## config.mk

```make
export PLATFORM = asap7
export DESIGN_NAME = instr_encoder_loader
export DESIGN_NICKNAME = d
export VERILOG_FILES = /design/src/rtl/riscv_pkg.sv /design/src/rtl/rv32_field_encoder.sv /design/src/rtl/instr_encoder_loader.sv
export SDC_FILE = /design/constraint.sdc
export NUM_CORES = 1
export LEC_CHECK = 0
export ABC_AREA = 1
export BUFFER_PORTS_ARGS = -buffer_cell BUFx4_ASAP7_75t_R
export CORE_ASPECT_RATIO = 1.75
export CORE_MARGIN = 1
export CORE_UTILIZATION = 50
export CORNER = BC
export CTS_CLUSTER_SIZE = 24
export DETAILED_ROUTE_END_ITERATION = 12
export GPL_TIMING_DRIVEN = 0
export PLACE_DENSITY = 0.82
export SLEW_MARGIN = 0
export SYNTH_ARGS = -nofsm -noshare
export SYNTH_HDL_FRONTEND = slang
export SYNTH_SLANG_ARGS = --single-unit
```

## constraint.sdc

```tcl
# times in ps, capacitances in fF
create_clock -name clk -period 235 [get_ports clk]
set_input_delay 23.5 -clock clk [delete_from_list [all_inputs] [get_ports clk]]
set_output_delay 23.5 -clock clk [all_outputs]
set_load 2 [all_outputs]
```

## src/rtl/riscv_pkg.sv

```systemverilog
// Shared RV32I definitions: major opcodes, loader field-bundle classes and
// the loader FSM state encoding.
package riscv_pkg;

    localparam logic [6:0] OP_LOAD   = 7'b0000011;
    localparam logic [6:0] OP_STORE  = 7'b0100011;
    localparam logic [6:0] OP_RTYPE  = 7'b0110011;
    localparam logic [6:0] OP_ITYPE  = 7'b0010011;
    localparam logic [6:0] OP_BRANCH = 7'b1100011;

    // Encodings 5-7 are not used and mark a bundle as illegal.
    typedef enum logic [2:0] {
        CLS_LW     = 3'd0,
        CLS_SW     = 3'd1,
        CLS_R      = 3'd2,
        CLS_I      = 3'd3,
        CLS_BRANCH = 3'd4
    } instr_class_t;

    typedef enum logic [1:0] {
        ST_IDLE = 2'd0,
        ST_LOAD = 2'd1,
        ST_DONE = 2'd2
    } ldr_state_t;

endpackage

```

## src/rtl/rv32_field_encoder.sv

```systemverilog
// Combinational RV32I encoder: builds a machine word from a decoded field
// bundle and flags bundles that cannot be encoded.
module rv32_field_encoder
    import riscv_pkg::*;
(
    input  logic [2:0]  i_class,
    input  logic [4:0]  i_rd,
    input  logic [4:0]  i_rs1,
    input  logic [4:0]  i_rs2,
    input  logic [2:0]  i_funct3,
    input  logic        i_funct7_5,
    input  logic [12:0] i_imm,
    output logic [31:0] o_word,
    output logic        o_illegal
);

    // 12-bit immediates must be a sign extension of bit 11 into bit 12.
    logic w_imm12_ovf;
    assign w_imm12_ovf = i_imm[12] ^ i_imm[11];

    // Field packing per class; LW/SW always use funct3 = word (3'b010).
    always_comb begin
        o_word    = 32'h0;
        o_illegal = 1'b0;
        case (i_class)
            CLS_LW: begin
                o_word    = {i_imm[11:0], i_rs1, 3'b010, i_rd, OP_LOAD};
                o_illegal = w_imm12_ovf;
            end
            CLS_SW: begin
                o_word    = {i_imm[11:5], i_rs2, i_rs1, 3'b010, i_imm[4:0], OP_STORE};
                o_illegal = w_imm12_ovf;
            end
            CLS_R: begin
                o_word = {1'b0, i_funct7_5, 5'b0, i_rs2, i_rs1, i_funct3, i_rd, OP_RTYPE};
            end
            CLS_I: begin
                o_word    = {i_imm[11:0], i_rs1, i_funct3, i_rd, OP_ITYPE};
                o_illegal = w_imm12_ovf;
            end
            CLS_BRANCH: begin
                o_word    = {i_imm[12], i_imm[10:5], i_rs2, i_rs1, i_funct3,
                             i_imm[4:1], i_imm[11], OP_BRANCH};
                // Branch offsets are halfword aligned.
                o_illegal = i_imm[0];
            end
            default: o_illegal = 1'b1;
        endcase
    end

endmodule

```

## src/rtl/instr_encoder_loader.sv

```systemverilog
// Streaming instruction encoder / imem preloader. Accepts field bundles in
// LOAD, writes each encoded word to the next sequential imem address one
// cycle later, and stops accepting once the memory is full.
module instr_encoder_loader
    import riscv_pkg::*;
#(
    parameter int ADDR_WIDTH = 6
) (
    input  logic                  clk,
    input  logic                  rst,
    input  logic                  start,
    input  logic                  finish,
    input  logic                  in_valid,
    output logic                  in_ready,
    input  logic [2:0]            in_class,
    input  logic [4:0]            in_rd,
    input  logic [4:0]            in_rs1,
    input  logic [4:0]            in_rs2,
    input  logic [2:0]            in_funct3,
    input  logic                  in_funct7_5,
    input  logic [12:0]           in_imm,
    output logic                  imem_we,
    output logic [ADDR_WIDTH-1:0] imem_addr,
    output logic [31:0]           imem_wdata,
    output logic [ADDR_WIDTH:0]   word_count,
    output logic                  busy,
    output logic                  done,
    output logic                  full,
    output logic                  err_illegal
);

    localparam int unsigned CAP = 2**ADDR_WIDTH;
    localparam logic [ADDR_WIDTH:0] CAP_W = CAP[ADDR_WIDTH:0];
    localparam logic [ADDR_WIDTH:0] ONE_W = {{ADDR_WIDTH{1'b0}}, 1'b1};

    ldr_state_t             r_state, w_state_nxt;
    logic [ADDR_WIDTH:0]    r_count;
    logic                   r_we;
    logic [ADDR_WIDTH-1:0]  r_addr;
    logic [31:0]            r_wdata;
    logic                   r_err;

    logic [31:0]            w_word;
    logic                   w_illegal;
    logic                   w_full;
    logic                   w_ready;
    logic                   w_xfer;
    logic                   w_write;

    rv32_field_encoder u_enc (
        .i_class    (in_class),
        .i_rd       (in_rd),
        .i_rs1      (in_rs1),
        .i_rs2      (in_rs2),
        .i_funct3   (in_funct3),
        .i_funct7_5 (in_funct7_5),
        .i_imm      (in_imm),
        .o_word     (w_word),
        .o_illegal  (w_illegal)
    );

    // start outranks any transfer, so it also masks ready.
    assign w_full  = (r_count == CAP_W);
    assign w_ready = (r_state == ST_LOAD) && !w_full && !finish && !start;
    assign w_xfer  = in_valid && w_ready;
    assign w_write = w_xfer && !w_illegal;

    // FSM state register.
    always_ff @(posedge clk) begin
        if (rst) r_state <= ST_IDLE;
        else     r_state <= w_state_nxt;
    end

    // Next state: start restarts a session from anywhere, finish ends LOAD.
    always_comb begin
        w_state_nxt = r_state;
        if (start)
            w_state_nxt = ST_LOAD;
        else if (finish && r_state == ST_LOAD)
            w_state_nxt = ST_DONE;
    end

    // Word counter, sticky error flag and the one-cycle write register.
    always_ff @(posedge clk) begin
        if (rst) begin
            r_count <= '0;
            r_we    <= 1'b0;
            r_addr  <= '0;
            r_wdata <= 32'h0;
            r_err   <= 1'b0;
        end else begin
            r_we <= w_write;
            if (w_write) begin
                r_addr  <= r_count[ADDR_WIDTH-1:0];
                r_wdata <= w_word;
            end
            if (start)
                r_count <= '0;
            else if (w_write)
                r_count <= r_count + ONE_W;
            if (start)
                r_err <= 1'b0;
            else if (w_xfer && w_illegal)
                r_err <= 1'b1;
        end
    end

    assign in_ready    = w_ready;
    assign imem_we     = r_we;
    assign imem_addr   = r_addr;
    assign imem_wdata  = r_wdata;
    assign word_count  = r_count;
    assign busy        = (r_state == ST_LOAD);
    assign done        = (r_state == ST_DONE);
    assign full        = w_full;
    assign err_illegal = r_err;

endmodule

```

## asap7_excerpts/config.mk

```make
# Some lines of asap7/config.mk
# A value set with ?= is a default, which the design's own settings replace.
export DONT_USE_CELLS          = *x1p*_ASAP7* *xp*_ASAP7*
export DONT_USE_CELLS          += SDF* ICG*
export MIN_ROUTING_LAYER       ?= M2
export MIN_CLK_ROUTING_LAYER   ?= M4
export MAX_ROUTING_LAYER       ?= M7
```

## asap7_excerpts/tech.lef

```lef
# Some lines of asap7/lef/asap7_tech_1x_201209.lef
LAYER M1
  TYPE ROUTING ;
  DIRECTION VERTICAL ;
  PITCH 0.036 ;
  WIDTH 0.018 ;
END M1
LAYER M2
  TYPE ROUTING ;
  DIRECTION HORIZONTAL ;
  WIDTH 0.018 ;
  PITCH 0.045 0.036 ;
END M2
LAYER M3
  TYPE ROUTING ;
  DIRECTION VERTICAL ;
  PITCH 0.036 ;
  WIDTH 0.018 ;
END M3
LAYER M4
  TYPE ROUTING ;
  DIRECTION HORIZONTAL ;
  PITCH 0.048 ;
  WIDTH 0.024 ;
END M4
LAYER M5
  TYPE ROUTING ;
  DIRECTION VERTICAL ;
  PITCH 0.048 ;
  WIDTH 0.024 ;
END M5
LAYER M6
  TYPE ROUTING ;
  DIRECTION HORIZONTAL ;
  PITCH 0.064 ;
  WIDTH 0.032 ;
END M6
LAYER M7
  TYPE ROUTING ;
  DIRECTION VERTICAL ;
  PITCH 0.064 ;
  WIDTH 0.032 ;
  TYPE ROUTING ;
  DIRECTION VERTICAL ;
END M7
# Some lines of asap7/lef/asap7sc7p5t_28_R_1x_220121a.lef
SITE asap7sc7p5t
  CLASS CORE ;
  SIZE 0.054 BY 0.270 ;
END asap7sc7p5t
```

## asap7_excerpts/setRC.tcl

```tcl
# Some lines of asap7/setRC.tcl
# kohm/um and fF/um, for estimates until the routed wires are extracted.
set_layer_rc -layer M2 -resistance 4.62311E-02 -capacitance 1.84542E-01
set_layer_rc -layer M3 -resistance 3.63251E-02 -capacitance 1.53955E-01
set_layer_rc -layer M4 -resistance 2.03083E-02 -capacitance 1.89434E-01
set_layer_rc -layer M5 -resistance 1.93005E-02 -capacitance 1.71593E-01
set_layer_rc -layer M6 -resistance 1.18619E-02 -capacitance 1.76146E-01
set_layer_rc -layer M7 -resistance 1.25311E-02 -capacitance 1.47030E-01
set_wire_rc -signal -resistance 3.23151E-02 -capacitance 1.73323E-01
set_wire_rc -clock -resistance 5.13971E-02 -capacitance 1.44549E-01
```

## asap7_excerpts/cells.lib

```liberty
/* An excerpt, not the whole library; the values are those that the flow read. Cells: for some kinds
   of gate, the type with the most instances after synthesis of run 1. Some cells of the worst setup
   path after synthesis of run 1 are included. Delay tables are given for some arcs of that path.
   Units and nominal conditions, the same in each file, are given once. Everything else is left out.
   */
/* asap7/lib/NLDM/asap7sc7p5t_INVBUF_RVT_FF_nldm_220122.lib.gz */
library (asap7sc7p5t_INVBUF_RVT_FF_nldm_211120) {
  delay_model : table_lookup;
  capacitive_load_unit (1,ff);
  leakage_power_unit : "1pW";
  time_unit : "1ps";
  voltage_unit : "1V";
  nom_temperature : 0;
  nom_voltage : 0.77;
  operating_conditions (PVT_0P77V_0C) {
    process : 1;
    temperature : 0;
    voltage : 0.77;
  }
  cell (INVx1_ASAP7_75t_R) {
    area : 0.04374;
    leakage_power () {
      value : 32.6162;
    }
    pin (Y) {
      direction : output;
      function : "!A";
    }
    pin (A) {
      direction : input;
      capacitance : 0.683716;
    }
  }
}
/* asap7/lib/NLDM/asap7sc7p5t_OA_RVT_FF_nldm_211120.lib.gz */
library (asap7sc7p5t_OA_RVT_FF_nldm_211120) {
  lu_table_template (delay_template_7x7_x1) {
    variable_1 : input_net_transition;
    variable_2 : total_output_net_capacitance;
  }
  cell (OA21x2_ASAP7_75t_R) {
    area : 0.10206;
    pin (Y) {
      direction : output;
      function : "(A1 * B) + (A2 * B)";
      timing () {
        related_pin : "A1";
        timing_sense : positive_unate;
        timing_type : combinational;
        cell_rise (delay_template_7x7_x1) {
          index_1 ("5, 10, 20, 40, 80, 160, 320");
          index_2 ("1.44, 2.88, 5.76, 11.52, 23.04, 46.08, 92.16");
          values ( \
            "15.7801, 18.3333, 22.7067, 30.6648, 46.0091, 76.4574, 137.218", \
            "17.2546, 19.8084, 24.1784, 32.1385, 47.4927, 77.9388, 138.706", \
            "20.0816, 22.6091, 26.9702, 34.9336, 50.287, 80.7305, 141.501", \
            "24.225, 26.8158, 31.2289, 39.2793, 54.6635, 85.1009, 145.87", \
            "29.7245, 32.3504, 36.7253, 44.8101, 60.2376, 90.7811, 151.581", \
            "36.7667, 39.6099, 44.1351, 52.1451, 67.4722, 97.9856, 158.933", \
            "45.6464, 48.9037, 53.8097, 61.9531, 77.3175, 107.738, 168.625" \
          );
        }
      }
    }
    pin (A1) {
      direction : input;
      capacitance : 0.618357;
    }
    pin (A2) {
      direction : input;
      capacitance : 0.64849;
    }
    pin (B) {
      direction : input;
      capacitance : 0.636321;
    }
  }
  cell (OAI21x1_ASAP7_75t_R) {
    area : 0.11664;
    leakage_power () {
      value : 91.5746;
    }
    pin (Y) {
      direction : output;
      function : "(!A1 * !A2) + (!B)";
    }
    pin (A1) {
      direction : input;
      capacitance : 1.23921;
    }
    pin (A2) {
      direction : input;
      capacitance : 1.07892;
    }
    pin (B) {
      direction : input;
      capacitance : 1.37889;
    }
  }
}
/* asap7/lib/NLDM/asap7sc7p5t_SIMPLE_RVT_FF_nldm_211120.lib.gz */
library (asap7sc7p5t_SIMPLE_RVT_FF_nldm_250407) {
  lu_table_template (delay_template_7x7) {
    variable_1 : input_net_transition;
    variable_2 : total_output_net_capacitance;
  }
  cell (NAND3x2_ASAP7_75t_R) {
    area : 0.2916;
    pin (Y) {
      direction : output;
      function : "(!A) + (!B) + (!C)";
      timing () {
        related_pin : "A";
        timing_sense : negative_unate;
        timing_type : combinational;
        cell_fall (delay_template_7x7) {
          index_1 ("5, 10, 20, 40, 80, 160, 320");
          index_2 ("1.44, 2.88, 5.76, 11.52, 23.04, 46.08, 92.16");
          values ( \
            "5.60732, 7.12977, 10.0767, 15.8469, 27.3069, 50.1441, 95.789", \
            "6.76008, 8.531, 11.4943, 17.2923, 28.7605, 51.6223, 97.2576", \
            "8.09697, 10.3867, 14.1111, 20.2056, 31.7062, 54.57, 100.253", \
            "9.5162, 12.5646, 17.4799, 25.2417, 37.5974, 60.513, 106.201", \
            "10.7713, 14.7026, 21.2163, 31.5586, 47.4278, 72.4032, 118.168", \
            "11.0166, 16.2306, 24.8053, 38.5882, 59.5308, 91.8298, 141.965", \
            "8.55649, 15.4539, 26.9256, 44.9958, 72.8261, 115.627, 180.516" \
          );
        }
      }
    }
    pin (A) {
      direction : input;
      capacitance : 2.8911;
    }
    pin (B) {
      direction : input;
      capacitance : 2.82094;
    }
    pin (C) {
      direction : input;
      capacitance : 2.6173;
    }
  }
}
/* asap7/lib/NLDM/asap7sc7p5t_SEQ_RVT_FF_nldm_220123.lib */
library (asap7sc7p5t_SEQ_RVT_FF_nldm_220123) {
  cell (DFFHQNx1_ASAP7_75t_R) {
    area : 0.2916;
    leakage_power () {
      value : 150.698;
    }
    pin (QN) {
      direction : output;
      function : "IQN";
    }
    pin (CLK) {
      direction : input;
      capacitance : 0.52201;
    }
    pin (D) {
      direction : input;
      capacitance : 0.62135;
    }
    ff (IQN,IQNN) {
      clocked_on : "CLK";
      next_state : "!D";
    }
  }
}
```

Word-level counts from Yosys, hierarchy flattened --
Cells that the tools add are included.
Storage, ports and cells: register bits 49, input bits 40, output and inout port bits 51, word-level logic and storage cells 35
Cells by class: add/subtract/negate cells 1, eq/ne operators 7, muxes and demuxes 4, bitwise logic cells 1, reductions and logical operators 15
Operator list (number):
- $pmux W32 S5 | 1
- $add A7 B1 Y7 const B | 1
- $eq A7 B7 Y1 const B | 1
- $logic_and A1 B1 Y1 | 7
- $eq A3 B2 Y1 const B | 2
- $logic_not A1 Y1 | 4
- $eq A3 B1 Y1 const B | 1
- $eq A3 B3 Y1 const B | 1
- $logic_not A3 Y1 | 1
- $pmux W1 S3 | 1
- $reduce_or A3 Y1 | 1
- $eq A2 B1 Y1 const B | 1
- $eq A2 B2 Y1 const B | 1
- $mux W1 | 2
- $reduce_bool A2 Y1 | 1
- $reduce_or A2 Y1 | 1
- $xor A1 B1 Y1 | 1

Longest topological paths before layout --
Gate-level depths: netlist of run 1.
word-level depth 7, mapped depth 10, depth with buffers taken out 8

By module --
Synthesis of run 1 repeated with hierarchy kept, for this count alone.
Second synthesis, totals: cell total of the unflattened synthesis 375, area total of the unflattened synthesis 46.087 um^2
Modules (own cells, without submodules):
- instr_encoder_loader | instances 1, cells an instance 293, area an instance 37.208 um^2, sequential area each 14.288 um^2
- rv32_field_encoder | instances 1, cells an instance 82, area an instance 8.879 um^2, sequential area each 0.000 um^2

Worst setup path before layout of run 1 --
OpenSTA, ideal clock, no wires.
path kind register to register, start reg r_count[0] (netlist: word_count[0]), end reg r_wdata[1] (netlist: imem_wdata[1]), library setup time 15.1 ps, arrival 183.7 ps, required time 219.9 ps, setup slack 36.2 ps, stages on the path, launching flop included 8, buffers on the path 1, clock period less this slack 198.8 ps, cells stage by stage DFFHQNx1 > NAND2x1 > NOR2x1 > NAND2x1 > NAND3x2 > NOR2x2 > BUFx12f > OA21x2
Between the ends: longest elaborated chain between the ends 7
Ends and longest elaborated chain:
- start, declared | line instr_encoder_loader.sv:37 | logic [ADDR_WIDTH:0] r_count;
- start signal, assigned | line instr_encoder_loader.sv:100 | r_count <= r_count + ONE_W;
- $eq A7 B7 Y1 | line instr_encoder_loader.sv:63 | assign w_full = (r_count == CAP_W);
- $logic_not A1 Y1 | line instr_encoder_loader.sv:64 | assign w_ready = (r_state == ST_LOAD) && !w_full && !finish && !start;
- $logic_and A1 B1 Y1 (3 in series) | line instr_encoder_loader.sv:64
- $logic_and A1 B1 Y1 | line instr_encoder_loader.sv:65 | assign w_xfer = in_valid && w_ready;
- $logic_and A1 B1 Y1 | line instr_encoder_loader.sv:66 | assign w_write = w_xfer && !w_illegal;
- end signal, assigned | line instr_encoder_loader.sv:95 | r_wdata <= w_word;
- end, declared | line instr_encoder_loader.sv:40 | logic [31:0] r_wdata;
No other way between the ends. A chain may end at the register's enable or synchronous reset.

Worst setup path after layout of run 1 --
start reg r_count[0] (netlist: word_count[0]), end reg r_wdata[17] (netlist: imem_wdata[17])
Same word-level chain as after synthesis.

Use of the excerpt's cells after synthesis of run 1 --
Instances and area:
- INVx1 | number 54, area of all instances 2.362 um^2
- OAI21x1 | number 48, area of all instances 5.599 um^2
- DFFHQNx1 | number 46, area of all instances 13.414 um^2
- OA21x2 | number 4, area of all instances 0.408 um^2
- NAND3x2 | number 1, area of all instances 0.292 um^2
- other types (23) | number 193, area of all instances 22.074 um^2
- total | number 346, area of all instances 44.148 um^2

Slew, load and delay along the worst setup path after synthesis of run 1 --
OpenSTA, ideal clock, no wires.
Launch: path kind register to register, launch clock arrival 0.0 ps
Arc by arc:
- DFFHQNx1 | timing arc CLK -> QN, transitions rise -> fall, input transition 0.0 ps, fanout 4, load capacitance 5.49 fF, cell delay 48.1 ps, output arrival 48.1 ps
- NAND2x1 | timing arc A -> Y, transitions fall -> rise, input transition 37.0 ps, fanout 2, load capacitance 1.74 fF, cell delay 19.9 ps, output arrival 68.0 ps
- NOR2x1 | timing arc A -> Y, transitions rise -> fall, input transition 22.3 ps, fanout 2, load capacitance 2.00 fF, cell delay 15.0 ps, output arrival 83.0 ps
- NAND2x1 | timing arc B -> Y, transitions fall -> rise, input transition 17.3 ps, fanout 3, load capacitance 4.13 fF, cell delay 19.7 ps, output arrival 102.7 ps
- NAND3x2 | timing arc A -> Y, transitions rise -> fall, input transition 31.0 ps, fanout 5, load capacitance 4.53 fF, cell delay 14.1 ps, output arrival 116.8 ps
- NOR2x2 | timing arc B -> Y, transitions fall -> rise, input transition 20.3 ps, fanout 6, load capacitance 12.56 fF, cell delay 25.5 ps, output arrival 142.3 ps
- BUFx12f | timing arc A -> Y, transitions rise -> rise, input transition 41.2 ps, fanout 10, load capacitance 20.57 fF, cell delay 23.8 ps, output arrival 166.1 ps
- OA21x2 | timing arc A1 -> Y, transitions rise -> rise, input transition 16.5 ps, fanout 1, load capacitance 0.62 fF, cell delay 17.7 ps, output arrival 183.7 ps
End of the path: arrival 183.7 ps, required time 219.9 ps, setup slack 36.2 ps

==> flow_metrics.tcl, run 1 <==
set metrics [dict create \
    synthTopCellsByCount "INVx1 (54), OAI21x1 (48), DFFHQNx1 (46), AOI21x1 (42), NAND2x2 (41)" \
    cts_setup_buffers 0 \
    async_flop_share_pct 0 \
    finalMaxSlewViolations 0 \
    ios 91 \
    synth_simple_gate_area_share_pct 27.8 \
    reg2reg_depth 9 \
    p_per_area_mw_per_mm2 10700 \
    fillers 482 \
    path_delay_family "simple AND/OR/NAND/NOR gates" \
    period_share_pct 96.4 \
    critical_path_class "reg2reg" \
    r2r-end "imem_wdata[17]$_SDFFE_PP0P_" \
    dp_hpwl_um 694 \
    coreArea_sq_um 85.9 \
    synth_top_area_share_pct 30.4 \
    synth_compound_area_share_pct 27.4 \
    drc 0 \
    synth_area_leader_cell "DFFHQNx1" \
    die_area_sq_um 131 \
    start_kind "flip-flop" \
    syn_avg_cell_area_sq_um 0.128 \
    min_period_ps 227 \
    crit_slowest_cell "DFFHQNx2" \
    clockRootBuffer "BUFx4" \
    yosysWarningCount 1 \
    worst_setup_path_end_kind "flip-flop" \
    dr.pass1.iters 3 \
    ir_drop_mv 3.60 \
    port_buffers 85 \
    clock_latency_ps 43 \
    reg2reg_slack_ps 8 \
    final-setup-viol-count 0 \
    arrival_ps 262 \
    path_buf_inv 2 \
    synthTopCellsByArea "DFFHQNx1 (30%), NAND2x2 (14%), OAI21x1 (13%)" \
    synth-seq-cells 46 \
    htreeDepth 2 \
    cts_buffers 5 \
    cp.depth 9 \
    skew_ps 2.07 \
    cap_violations 0 \
    drtIter0Drc 5 \
    hold_end "r_state[0]$_SDFFE_PP0P_" \
    clock_sinks 46 \
    synth_xor_area_share_pct 1.82 \
    antennaDiodeCount 0 \
    fmax_mhz 4410 \
    slowest_delay_ps 55 \
    fin_tns_setup_ps 0 \
    r2r-start "word_count[0]$_SDFFE_PP0P_" \
    drt-total-wl_um 810 \
    final-seq-area_sq_um 13.4 \
    die_h_um 14.4 \
    die_x_um 9.10 \
    synthAdderAreaFrac_pct 0 \
    synth_cells 346 \
    area_growth_pct 29.0 \
    path_cells "NAND2x1 > NOR2x1 > NAND2x1 > NAND3x2 > NOR2x2 > BUFx12f > NAND2x2 > AOI21x1 > BUFx2" \
    nets 486 \
    yosysMostFrequentCell "INVx1" \
    start_util_pct 51.4 \
    min_from "finish" \
    min_path_cells 3 \
    synth_comb_area_leader "simple AND/OR/NAND/NOR gates" \
    cts_tree "done" \
    ys.flop_type "DFFHQNx1" \
    finalHoldViolations 0 \
    rsz0062_at_grt "false" \
    synth_cell_types 28 \
    hp-class "in2reg" \
    vias_per_cell 5.53 \
    grt_max_degree 14 \
    grt_overflow 0 \
    leakagePower_nw 39.4 \
    grt_pass1_vias 3141 \
    gp_congestion 0.577 \
    route.vias.total 2968 \
    grt_pass1_wl_um 1360 \
    crit_required_ps 271 \
    cts_buffer_depth 2 \
    tightest_slew_ps 65.8 \
    netlist_area_sq_um 44.1 \
    postLayoutCoreUtil_pct 66.3 \
    status "finished, final reports clean" \
    multi_input_area_sq_um 25.2 \
    rows 45 \
    max-slew-margin-rel_pct 79.4 \
    drive_gt1_share_pct 45.2 \
    startpoint "word_count[0]$_SDFFE_PP0P_" \
    clk_pin_slew_worst_paths_ps 20 \
    ys_seq_area_share_pct 30.4 \
    cp_max_fo 10 \
    cp_common_cell "NAND2x1" \
    drt-wirelength-per-cell_um 1.51 \
    grt_usage_pct 8.31 \
    ant_nets 0 \
]
[worst register-to-register path, stage by stage, from the launching register on]
cell	delay, ps
DFFHQNx2	55
NAND2x1	21
NOR2x1	17
NAND2x1	21
NAND3x2	17
NOR2x2	29
BUFx12f	23
NAND2x2	14
AOI21x1	9
BUFx2	15
[cells by family (layout without fill, tap and decap cells)]
logic type                after synthesis  count (layout)
AOI/OAI and AO/OA                     105             105
and+or+nand+nor                       103             103
buffers and inverters                  86             186
DFF                                    46              46
xor gates and xnor gates                5               5
other                                   1               2
[cell type report]
| type | count | share of cell area, % |
|---|---|---|
| multi-input combinational | 213 | 44.2 |
| sequential | 46 | 23.6 |
| timing repair buffer | 92 | 16.1 |
| inverter | 63 | 5.12 |
| tap | 90 | 4.61 |
| buffer | 23 | 4.56 |
| clock buffer | 8 | 1.64 |
| tie | 2 | 0.154 |
[metal layers]
metal / global-route usage, % / wire length (um) / share of wire, %
M5: 3.99 / 47 / 5.8
M6: 0 / 0 / 0
M2: 14.1 / 248 / 31
M7: 0 / 0 / 0
M3: 18.8 / 448 / 55
M4: 3.05 / 65 / 8.0
[flip-flops by register name (all words and copies together), names as in the netlist]
| name | cells |
|---|---|
| imem_wdata | 29 |
| word_count | 7 |
| imem_addr | 6 |
| imem_we | 1 |
| err_illegal | 1 |
| r_state | 2 |
[cells in the final DEF, fill, tap and decap left out, types with 2 or more instances in the layout]
cell | Yosys | layout
OAI21x1 | 48 | 48
DFFHQNx1 | 46 | 45
AND3x1 | 3 | 3
NOR2x2 | 3 | 3
AOI21x1 | 42 | 42
INVx1 | 54 | 54
NAND2x1 | 14 | 14
AO21x1 | 7 | 7
TIELOx1 | 1 | 2
NOR2x1 | 19 | 19
XOR2x2 | 4 | 4
BUFx12f | 4 | 4
BUFx4 | 0 | 90
BUFx6f | 2 | 2
AND2x2 | 14 | 14
NAND2x2 | 41 | 41
BUFx2 | 16 | 24
OA21x2 | 4 | 4
INVx2 | 8 | 8
NAND3x1 | 7 | 7
[report_power, final]
group	switching (mW)	total (mW)	internal, mW
Sequential	0.00141	0.297	0.296
Combinational	0.0709	0.122	0.0515
Clock	0.0959	0.191	0.0955
Total	0.168	0.611	0.443
[stage by stage]
step                      power [mW]  std cells  hold slack (ps)  cell area (sq um)  setup slack [ps]
after CTS                      0.614        536             1.04               56.9              8.46
after floorplan                0.393        347             26.4               44.2              36.2
after global routing           0.628        537             4.46               56.9             0.653
final                          0.611        537             6.56               56.9              8.44
after detailed placement       0.430        522             36.2               55.5              17.6
after global placement         0.429        522             35.1               55.5              21.1
[worst max path at each step]
stage | to
after floorplan | imem_wdata[1]$_SDFFE_PP0P_
after global placement | imem_wdata[1]$_SDFFE_PP0P_
after detailed placement | imem_wdata[1]$_SDFFE_PP0P_
after CTS | imem_wdata[17]$_SDFFE_PP0P_
after global routing | imem_wdata[17]$_SDFFE_PP0P_
final | imem_wdata[17]$_SDFFE_PP0P_
[timing repair]
item / 4_1_cts / 5_1_grt
setup endpoints to repair: 0 / 1
gates resized for setup: 0 / 1
hold endpoints to repair: 5 / 1
hold buffers: 6 / 1
(Power assumes the default switching activity.)
==> inputs of run 2 (changes only) <==
--- a/config.mk
+++ b/config.mk
@@ -9,12 +9,12 @@
 export BUFFER_PORTS_ARGS = -buffer_cell BUFx4_ASAP7_75t_R
 export CORE_ASPECT_RATIO = 1.75
 export CORE_MARGIN = 1
-export CORE_UTILIZATION = 50
+export CORE_UTILIZATION = 30
 export CORNER = BC
 export CTS_CLUSTER_SIZE = 24
 export DETAILED_ROUTE_END_ITERATION = 12
 export GPL_TIMING_DRIVEN = 0
-export PLACE_DENSITY = 0.82
+export PLACE_DENSITY = 0.57
 export SLEW_MARGIN = 0
 export SYNTH_ARGS = -nofsm -noshare
 export SYNTH_HDL_FRONTEND = slang
==> constraint.sdc (replaced) <==
# times in ps, capacitances in fF
create_clock -name clk -period 235 [get_ports clk]
set_input_delay 35.25 -clock clk [delete_from_list [all_inputs] [get_ports clk]]
set_output_delay 35.25 -clock clk [all_outputs]
set_load 2 [all_outputs]
==> flow_metrics.tcl, run 2 (synthesis results as in run 1) <==
set metrics [dict create \
    status "finished, final reports clean" \
    ir_drop_mv 3.50 \
    postLayoutCoreUtil_pct 39.4 \
    tightest_slew_ps 67.0 \
    die_x_um 11.2 \
    grt_overflow 0 \
    final-setup-viol-count 0 \
    cp_common_cell "NAND2x1" \
    path_cells "NAND2x1 > NOR2x1 > NAND2x1 > AND2x2 > BUFx4" \
    start_util_pct 30.4 \
    fin_cells 557 \
    clock_latency_ps 43 \
    cts_buffer_depth 2 \
    dp_hpwl_um 769 \
    rows 59 \
    path_buf_inv 1 \
    period_share_pct 95.5 \
    hp-class "in2reg" \
    skew_ps 2.70 \
    fin_area_sq_um 57.3 \
    cp_max_fo 4 \
    vias_per_cell 5.24 \
    fin_tns_setup_ps 0 \
    cts-resized-gates 0 \
    largest_reg_flops 29 \
    drc 0 \
    crit_required_ps 200 \
    ant_nets 0 \
    max-slew-margin-rel_pct 79.1 \
    rsz0062_at_grt "false" \
    finalMaxSlewViolations 0 \
    antennaDiodeCount 0 \
    p_per_area_mw_per_mm2 11000 \
    cts_setup_buffers 0 \
    dp.cells 550 \
    crit_slowest_cell "DFFHQNx2" \
    cts_tree "done" \
    dpl_cell_area_sq_um 56.3 \
    drt-wirelength-per-cell_um 1.64 \
    path_delay_family "simple AND/OR/NAND/NOR gates" \
    dr.pass1.iters 4 \
    gp_congestion 0.523 \
    grt_pass1_vias 3139 \
    nets 479 \
    drt-total-wl_um 911 \
    fmax_mhz 4450 \
    htreeDepth 2 \
    drive_gt1_share_pct 44.2 \
    start_kind "flip-flop" \
    grt_usage_pct 5.86 \
    die_area_sq_um 202 \
    final_cell_mix "BUFx4 (90), INVx1 (54), OAI21x1 (48)" \
    die_h_um 18.0 \
    drtIter0Drc 23 \
    clockRootBuffer "BUFx4" \
    worst_setup_path_end_kind "output port" \
    coreArea_sq_um 145 \
    cap_violations 0 \
    arrival_ps 189 \
    layout_commonest_cell "BUFx4" \
    cts_buffers 5 \
    post_cts_hold_buffer_count 0 \
    finalHoldViolations 0 \
    area_growth_pct 29.9 \
    ios 91 \
    clock_sinks 46 \
    grt_pass1_wl_um 1490 \
    slowest_delay_ps 54 \
    grt_max_degree 14 \
    port_buffers 85 \
    leakagePower_nw 39.2 \
    route.vias.total 2921 \
    min_period_ps 225 \
    clk_pin_slew_worst_paths_ps 20 \
    critical_path_class "reg2out" \
]
run 2: where the power goes:
group | internal [mW] | switching [mW]
clock | 0.113 | 0.0980
combinational | 0.0498 | 0.0709
sequential | 0.296 | 0.00140
total | 0.459 | 0.170
run 2: final cells by class:
| type | count | area (sq um) |
|---|---|---|
| plain buffers | 23 | 2.60 |
| multi-input cells | 213 | 25.2 |
| well taps | 118 | 3.44 |
| fillers | 781 | 88.0 |
| inverters | 63 | 2.92 |
| flip-flops and latches | 46 | 13.4 |
| clock buffers | 7 | 1.02 |
| repair buffers | 85 | 8.68 |
| tie cells | 2 | 0.0875 |
run 2: per-layer routing:
layer | up-vias | GRT usage [%] | wire, um
M4 | 55 | 1.71 | 55
M3 | 112 | 13.4 | 505
M6 | 0 | 0 | 0
M2 | 1501 | 10.7 | 302
M1 | 1253 | - | -
M7 | - | 0 | 0
M5 | 0 | 2.51 | 48
run 2: metrics by stage:
step                      power (mW)  hold WS (ps)  setup WS, ps
final                          0.629          7.86          10.5
after global routing           0.646          6.96          1.31
after CTS                      0.635          7.06          2.52
after detailed placement       0.432          35.8          14.1
after global placement         0.431          35.0          15.1
after floorplan                0.393          34.0          36.2
run 2: final timing paths:
path	from	end	slack (ps)	cells after the start
min	rst	imem_wdata[17]$_SDFFE_PP0P_	8	2
max	word_count[0]$_SDFFE_PP0P_	in_ready	10	5
max reg2reg	word_count[0]$_SDFFE_PP0P_	word_count[4]$_SDFFE_PP0P_	22	8
min reg2reg	imem_wdata[13]$_SDFFE_PP0P_	imem_wdata[13]$_SDFFE_PP0P_	36	1
==> inputs of run 3 (changes only) <==
--- a/config.mk
+++ b/config.mk
@@ -9,12 +9,12 @@
 export BUFFER_PORTS_ARGS = -buffer_cell BUFx4_ASAP7_75t_R
 export CORE_ASPECT_RATIO = 1.75
 export CORE_MARGIN = 1
-export CORE_UTILIZATION = 30
+export CORE_UTILIZATION = 54
 export CORNER = BC
 export CTS_CLUSTER_SIZE = 24
 export DETAILED_ROUTE_END_ITERATION = 12
 export GPL_TIMING_DRIVEN = 0
-export PLACE_DENSITY = 0.57
+export PLACE_DENSITY = 0.8
 export SLEW_MARGIN = 0
 export SYNTH_ARGS = -nofsm -noshare
 export SYNTH_HDL_FRONTEND = slang
==> flow_metrics.tcl, run 3 (synthesis results as in run 1) <==
set metrics [dict create \
    status "finished, final reports clean" \
    wl_m4_um 57 \
    dp_hpwl_um 685 \
    cap_violations 0 \
    dr.pass1.iters 3 \
    drc 0 \
    ir_drop_mv 4.21 \
    rsz0062_at_grt "false" \
    cp_common_cell "NAND2x1" \
    clockRootBuffer "BUFx4" \
    worst_setup_path_end_kind "output port" \
    die_area_sq_um 123 \
    die_x_um 8.84 \
    antennaDiodeCount 0 \
    cp_max_fo 4 \
    route.vias.total 2974 \
    drive_gt1_share_pct 44.3 \
    layout_commonest_cell "BUFx4" \
    final-setup-viol-count 0 \
    grt_usage_pct 8.54 \
    cts_buffer_depth 2 \
    tightest_slew_ps 65.6 \
    gp_congestion 0.552 \
    max-slew-margin-rel_pct 79.5 \
    period_share_pct 96.0 \
    critical_path_class "reg2out" \
    cts_tree "done" \
    fin_tns_setup_ps 0 \
    grt_max_degree 14 \
    drt-wirelength-per-cell_um 1.53 \
    ant_nets 0 \
    fin_area_sq_um 56.4 \
    clk_pin_slew_worst_paths_ps 19 \
    dpl_cell_area_sq_um 55.4 \
    p_per_area_mw_per_mm2 10800 \
    drt-total-wl_um 807 \
    grt_pass1_wl_um 1350 \
    fmax_mhz 4430 \
    routed-wl-m3_um 462 \
    port_buffers 85 \
    ios 91 \
    vias_per_cell 5.63 \
    timing.hold.ws_ps 8.29 \
    nets 479 \
    coreArea_sq_um 80.8 \
    grt_overflow 0 \
    hp-class "in2reg" \
    htreeDepth 2 \
    drtIter0Drc 16 \
    rows 44 \
    path_buf_inv 1 \
    arrival_ps 190 \
    path_delay_family "simple AND/OR/NAND/NOR gates" \
    reg2reg_slack_ps 21 \
    clock_sinks 46 \
    finalMaxSlewViolations 0 \
    crit_required_ps 200 \
    start_kind "flip-flop" \
    crit_slowest_cell "DFFHQNx2" \
    final_cell_mix "BUFx4 (90), INVx1 (54), OAI21x1 (48)" \
    start_util_pct 54.6 \
    area_growth_pct 27.7 \
    finalHoldViolations 0 \
    drt-m2-wl_um 243 \
    largest_reg_flops 29 \
    leakagePower_nw 39.0 \
    skew_ps 2.42 \
    grt_pass1_vias 3140 \
    die_h_um 14.0 \
    path_cells "NAND2x1 > NOR2x1 > NAND2x1 > AND2x2 > BUFx4" \
    min_period_ps 226 \
    fillers 451 \
    clock_latency_ps 43 \
    postLayoutCoreUtil_pct 69.8 \
    slowest_delay_ps 54 \
    cts_buffers 5 \
]
## run 3: final timing paths
check / cells past startpoint / endpoint / startpoint
min: 2 / imem_wdata[16]$_SDFFE_PP0P_ / rst
max: 5 / in_ready / word_count[0]$_SDFFE_PP0P_
max reg2reg: 8 / imem_addr[4]$_SDFFE_PP0P_ / word_count[0]$_SDFFE_PP0P_
min reg2reg: 1 / imem_wdata[13]$_SDFFE_PP0P_ / imem_wdata[13]$_SDFFE_PP0P_
## run 3: per-layer routing
layer / GRT usage [%] / share of wire [%] / up-vias
M1: - / - / 1254
M5: 3.51 / 5.5 / 0
M6: 0 / 0 / 0
M3: 20.0 / 57 / 123
M4: 3.00 / 7.1 / 59
M7: 0 / 0 / -
M2: 14.5 / 30 / 1538
## run 3: timing repair
action	4_1_cts	5_1_grt
endpoints found under the setup margin	0	1
setup buffers	0	0
hold buffers	0	0
gates resized for setup	0	1
## run 3: stage by stage
step	power [mW]	std cells	setup WS (ps)
floorplan	0.393	347	36.2
global placement	0.429	520	17.8
detailed placement	0.430	520	15.7
CTS	0.613	528	3.52
global route	0.623	528	0.968
finish	0.609	528	9.45
## run 3: power breakdown
| group | internal, mW | leakage (nW) | switching [mW] |
|---|---|---|---|
| sequential | 0.296 | 7.63 | 0.00140 |
| clock | 0.0955 | 0.739 | 0.0959 |
| combinational | 0.0498 | 30.7 | 0.0704 |
## run 3: cell type report
class / count / area (sq um) / area share [%]
timing repair buffer: 85 / 8.68 / 15.4
multi-input combinational: 213 / 25.2 / 44.7
inverter: 63 / 2.92 / 5.17
tap: 88 / 2.57 / 4.55
buffer: 23 / 2.60 / 4.60
sequential: 46 / 13.4 / 23.8
clock buffer: 8 / 0.933 / 1.66
tie: 2 / 0.0875 / 0.155
